### src/rtl/ysyx_22040237_mc_seq_pkg.sv
// Shared definitions for the multi-cycle sequencer: widths, reset PC and state encodings.
// The optional perf counters are enabled with YSYX_22040237_PERF_CNT_EN (see top).
package ysyx_22040237_mc_seq_pkg;

  localparam int          ysyx_22040237_REG_WIDTH  = 64;
  localparam int          ysyx_22040237_INST_WIDTH = 32;
  localparam logic [63:0] ysyx_22040237_RESET_PC   = 64'h8000_0000;

  typedef enum logic [2:0] {
    ST_IF    = 3'd0,
    ST_ID    = 3'd1,
    ST_EX    = 3'd2,
    ST_LS    = 3'd3,
    ST_WB    = 3'd4,
    ST_HALT  = 3'd5,
    ST_FAULT = 3'd6
  } state_e;

  function automatic logic is_wait_state(input state_e s);
    return (s == ST_IF) || (s == ST_LS);
  endfunction

endpackage

### src/rtl/ysyx_22040237_mem_wait_timer.sv
// Wait-cycle counter shared by IF and LS; expire_o marks the last cycle an ack may still arrive.
module ysyx_22040237_mem_wait_timer #(
  parameter int TIMEOUT = 16
) (
  input  logic clk,
  input  logic rst,
  input  logic clr_i,
  input  logic inc_i,
  output logic expire_o
);

  localparam int CW = $clog2(TIMEOUT + 1);

  logic [CW-1:0] cnt_q, cnt_d;

  always_comb begin
    cnt_d = cnt_q;
    if (clr_i)      cnt_d = '0;
    else if (inc_i) cnt_d = cnt_q + CW'(1);
  end

  always_ff @(posedge clk) begin
    if (rst) cnt_q <= '0;
    else     cnt_q <= cnt_d;
  end

  // A miss on this cycle would be the TIMEOUT-th non-ack cycle.
  assign expire_o = (cnt_q == CW'(TIMEOUT - 1));

endmodule

### src/rtl/ysyx_22040237_mc_seq.sv
// Multi-cycle core sequencer: owns the PC and steps IF->ID->EX->LS->WB with memory req/ack handshakes.
// Define YSYX_22040237_PERF_CNT_EN to add cycle_cnt_o / instret_o performance counters.
module ysyx_22040237_mc_seq
  import ysyx_22040237_mc_seq_pkg::*;
#(
  parameter int               XLEN        = ysyx_22040237_REG_WIDTH,
  parameter logic [XLEN-1:0]  RESET_PC    = XLEN'(ysyx_22040237_RESET_PC),
  parameter int               MEM_TIMEOUT = 16,
  parameter int               CNT_W       = 64
) (
  input  logic            clk,
  input  logic            rst,
  output logic [XLEN-1:0] pc_o,
  output logic            imem_req_o,
  input  logic            imem_ack_i,
  input  logic            imem_err_i,
  input  logic [31:0]     imem_rdata_i,
  output logic [31:0]     inst_o,
  output logic            inst_vld_o,
  input  logic            is_mem_i,
  input  logic            halt_i,
  input  logic            jump_flag_i,
  input  logic [XLEN-1:0] jump_addr_i,
  output logic            dmem_req_o,
  input  logic            dmem_ack_i,
  input  logic            rd_wr_en_i,
  output logic            rf_wr_en_o,
  output logic [2:0]      state_o,
  output logic            halted_o,
`ifdef YSYX_22040237_PERF_CNT_EN
  output logic [CNT_W-1:0] cycle_cnt_o,
  output logic [CNT_W-1:0] instret_o,
`endif
  output logic            fault_o
);

  // Handshakes: a req is held high for the whole IF/LS stay; the matching ack is a single-cycle
  // completion that is only looked at while that req is high.

  state_e                       state_q, state_d;
  logic [XLEN-1:0]              pc_q, pc_d, next_pc_q, next_pc_d;
  logic [ysyx_22040237_INST_WIDTH-1:0] inst_q, inst_d;
  logic                         in_wait, ack_now, expire;

  assign in_wait = is_wait_state(state_q);
  assign ack_now = (state_q == ST_IF) ? imem_ack_i : dmem_ack_i;

  ysyx_22040237_mem_wait_timer #(.TIMEOUT(MEM_TIMEOUT)) u_wait_timer (
    .clk      (clk),
    .rst      (rst),
    .clr_i    (~in_wait | ack_now),
    .inc_i    (in_wait & ~ack_now),
    .expire_o (expire)
  );

  always_comb begin
    state_d    = state_q;
    pc_d       = pc_q;
    next_pc_d  = next_pc_q;
    inst_d     = inst_q;
    imem_req_o = 1'b0;
    dmem_req_o = 1'b0;
    inst_vld_o = 1'b0;
    rf_wr_en_o = 1'b0;
    case (state_q)
      ST_IF: begin
        imem_req_o = 1'b1;
        if (imem_ack_i) begin
          if (imem_err_i) state_d = ST_FAULT;
          else begin
            inst_d  = imem_rdata_i;
            state_d = ST_ID;
          end
        end else if (expire) state_d = ST_FAULT;
      end
      ST_ID: begin
        inst_vld_o = 1'b1;
        state_d    = ST_EX;
      end
      ST_EX: begin
        if (halt_i) state_d = ST_HALT;
        else if (jump_flag_i && (jump_addr_i[1:0] != 2'b00)) state_d = ST_FAULT;
        else begin
          next_pc_d = jump_flag_i ? jump_addr_i : pc_q + XLEN'(4);
          state_d   = is_mem_i ? ST_LS : ST_WB;
        end
      end
      ST_LS: begin
        dmem_req_o = 1'b1;
        if (dmem_ack_i)  state_d = ST_WB;
        else if (expire) state_d = ST_FAULT;
      end
      ST_WB: begin
        rf_wr_en_o = rd_wr_en_i;
        pc_d       = next_pc_q;
        state_d    = ST_IF;
      end
      ST_HALT:  state_d = ST_HALT;
      ST_FAULT: state_d = ST_FAULT;
      default:  state_d = ST_FAULT;
    endcase
  end

  always_ff @(posedge clk) begin
    if (rst) begin
      state_q   <= ST_IF;
      pc_q      <= RESET_PC;
      next_pc_q <= RESET_PC;
      inst_q    <= '0;
    end else begin
      state_q   <= state_d;
      pc_q      <= pc_d;
      next_pc_q <= next_pc_d;
      inst_q    <= inst_d;
    end
  end

  assign pc_o     = pc_q;
  assign inst_o   = inst_q;
  assign state_o  = state_q;
  assign halted_o = (state_q == ST_HALT);
  assign fault_o  = (state_q == ST_FAULT);

`ifdef YSYX_22040237_PERF_CNT_EN
  logic [CNT_W-1:0] cycle_cnt_q, instret_q;

  always_ff @(posedge clk) begin
    if (rst) begin
      cycle_cnt_q <= '0;
      instret_q   <= '0;
    end else begin
      if (state_q != ST_HALT && state_q != ST_FAULT) cycle_cnt_q <= cycle_cnt_q + CNT_W'(1);
      if (state_q == ST_WB)                          instret_q   <= instret_q + CNT_W'(1);
    end
  end

  assign cycle_cnt_o = cycle_cnt_q;
  assign instret_o   = instret_q;
`endif

endmodule

### config.mk
export PLATFORM = asap7
export DESIGN_NAME = ysyx_22040237_mc_seq
export DESIGN_NICKNAME = d
export VERILOG_FILES = /design/src/rtl/ysyx_22040237_mc_seq_pkg.sv /design/src/rtl/ysyx_22040237_mem_wait_timer.sv /design/src/rtl/ysyx_22040237_mc_seq.sv
export SDC_FILE = /design/constraint.sdc
export NUM_CORES = 1
export LEC_CHECK = 0
export BUFFER_PORTS_ARGS = -buffer_cell BUFx2_ASAP7_75t_R
export CAP_MARGIN = 20
export CORE_MARGIN = 2
export CORE_UTILIZATION = 45
export CORNER = BC
export DETAILED_ROUTE_END_ITERATION = 12
export HOLD_SLACK_MARGIN = 2.0
export PLACE_DENSITY = 0.69
export SYNTH_ARGS = -nofsm -noshare
export SYNTH_HDL_FRONTEND = slang
export SYNTH_SLANG_ARGS = --single-unit
### constraint.sdc
# times in ps, capacitances in fF
create_clock -name clk -period 680 [get_ports clk]
set_clock_uncertainty 5 [all_clocks]
set_input_delay 34 -clock clk [delete_from_list [all_inputs] [get_ports clk]]
set_output_delay 34 -clock clk [all_outputs]
set_load 2 [all_outputs]
==> results.md <==
* Status: complete, no violations
* Sequential Area at 49.0 um2
* DIE AREA at 430 um2
* # setup viols final at 0
* Min-Delay Endpoint: next_pc_q[18]
* Critical Path Start Type: flop
* Die H at 20.7 um
* Die width at 20.7 um
* Io pins at 210
* Max VDD drop at 5.80 mV
* PortBufs at 209
* CTS root buf: BUFx4
* FF-to-FF setup slack at 294 ps
* Post-DP HPWL at 2400 um
* WS Path Type: flop to primary output
* Ant. Diodes at 0
* First-pass GRT wire length at 5180 um
* Htree depth at 4
* TNS Setup at 0 ps
* Post-DRT Antenna Nets at 0
* Ys async rst share at 0
* Synth Instances at 1015
* DRT Wirelength at 3450 um
* Post-Synthesis Cell Area at 126 um2
* Hold Path Origin: jump_addr_i[18]
* DR WL M4 at 374 um
* Hold path cells at 5
* Mapped Nets at 1120
* Max frequency at 2320 MHz
* Hold_ws at 3.26 ps
* Clock-pin slew on the worst setup and hold paths at 18 ps
* Hold Crit Class: input pin to flop
* Commonest non-fill, non-tap cell in the layout: BUFx2
* R2r worst-path depth at 5
* Post-synthesis cell type count at 33
* Fillers at 1464
* Multi-input logic area at 65.0 um2
* Via-to-Cell Ratio at 7.52
* Worst setup EP type: primary output
* Layout cell share with drive strength beyond 1 at 0.480
* Final worst setup slack at 249 ps
* # clock sinks at 168
* R2r endpoint: pc_o[45]
* DRC at 0
* Most frequent cells in the layout: BUFx2, DFFHQNx1, INVx1
* Clock buffer depth at 2
* Fin area at 157 um2
* Clock buffer count from CTS at 17
* Vias in the first global route at 9564
* Wire length per cell at 2.42 um
* Gr ovfl total at 0
* RSZ-0062 raised after global routing: false
* Max-slew violation count at 0
* Avg Inst Size Synth at 0.124 um2
* Initial drt markers at 287
* Tightest Pin Transition at 228 ps
* Crit path DAT at 392 ps
* DRT M2 WL at 1300 um
* Placed Area at 140 um2
* Wire length on M3 at 1620 um
* Largest net degree at the start of global routing at 112
* Required time worst endpoint at 641 ps
* Via count at 10739
* Max-slew headroom at 0.288
* Crit Path Max Fanout at 60
* RR Startpoint: state_o[1]
* Seq cells post-synth at 168
* Final cycle utilization of the critical path at 0.634
* CTS-repair resized insts at 0
* DR pass1 iterations at 4
* Starting Density at 0.459
* Synth warn at 1
* Place WS at 291 ps
* Synth-to-Final Area Change at 24.0%
* Sequential area share after synthesis at 0.388
* Final Critical Period at 431 ps
* Placer Congestion at 0.561
* Max cap viols at 0
* Top_reg_cell synth: DFFHQNx1
* CTS tree: built
* Pwr/cell area at 10100 nW/um2
* Core area at 275 um2
* Clock Latency Late Sink at 66 ps
* Hold Fails Final Rpt at 0
* # nets final at 1399
* # rows at 61
* GR Util All Layers at 0.0932
* LEAKAGE at 101 nW
==> state kept, by name, summed over array words and instances (netlist names) <==
| name | cells |
|---|---|
| inst_o | 32 |
| next_pc_q | 64 |
| pc_o | 64 |
| state_o | 3 |
| u_wait_timer.cnt_q | 5 |
==> how the worst max path moves through the flow <==
stage	from	endpoint	cells past startpoint
2_1_floorplan	pc_o[4]	next_pc_q[50]	7
3_3_place_gp	state_o[2]	next_pc_q[23]	6
3_5_place_dp	state_o[1]	pc_o[48]	5
4_1_cts	state_o[1]	rf_wr_en_o	4
5_1_grt	state_o[1]	rf_wr_en_o	4
6_report	state_o[1]	rf_wr_en_o	4
==> per-stage QoR <==
stage	power [W]	instances	util
global placement	0.00121	1274	0.508
global route	0.00163	1429	0.570
finish	0.00159	1429	0.570
floorplan	0.00106	1015	-
CTS	0.00159	1426	0.567
detailed placement	0.00121	1276	0.510
==> worst max-delay path, stage by stage, from the launching register on <==
cell	delay [ps]
DFFHQNx1	56
NAND2x1	86
NOR2x2	105
AND2x2	42
BUFx2	17
==> metal layers <==
layer | vias up | share of wire | track usage
M4 | 143 | 0.11 | 0.0323
M2 | 5792 | 0.38 | 0.207
M3 | 685 | 0.47 | 0.185
M5 | 0 | 0.047 | 0.0306
M7 | - | 0 | 0
M6 | 0 | 0 | 0
M1 | 4119 | - | -
==> synth_stat cells, drive strengths merged, types with 11 or more instances <==
cell | n | area share
XNOR2 | 19 | 0.024
NAND2 | 66 | 0.046
AND3 | 23 | 0.016
DFFHQN | 168 | 0.39
AO221 | 18 | 0.021
NOR2 | 25 | 0.017
AOI21 | 12 | 0.011
OA211 | 138 | 0.13
INV | 149 | 0.052
OR2 | 49 | 0.034
OR4 | 42 | 0.034
OA21 | 35 | 0.028
OAI21 | 16 | 0.015
BUF | 77 | 0.046
OR5 | 13 | 0.012
OR3 | 62 | 0.043
AO32 | 12 | 0.011
AO21 | 60 | 0.042
AND2 | 11 | 0.0076
==> report_power, final <==
part / internal (W) / leakage [nW] / switching (W)
registers: 0.000527 / 27.4 / 0.0000958
logic: 0.000310 / 68.7 / 0.000285
clock network: 0.000195 / 5.31 / 0.000173
total: 0.00103 / 101 / 0.000554
==> kinds of logic after synthesis <==
group / after synthesis / share of synthesized area
flip-flops: 168 / 0.388
buffers and inverters: 226 / 0.0975
XOR/XNOR: 21 / 0.0270
AND/OR/NAND/NOR: 298 / 0.216
AO/OA/AOI/OAI: 302 / 0.271
==> cell type report <==
class | count | share of cell area
Inverter | 149 | 0.0418
Timing Repair Buffer | 337 | 0.162
Multi-Input combinational cell | 621 | 0.415
Sequential cell | 168 | 0.313
Clock inverter | 12 | 0.0182
Clock buffer | 20 | 0.0273
Tap cell | 122 | 0.0227
==> timing repair <==
item                      CTS  global route
setup buffers               0             0
hold buffers              118             1
hold endpoints to repair   78             1
Note: power is estimated with default switching activity, not from simulation.
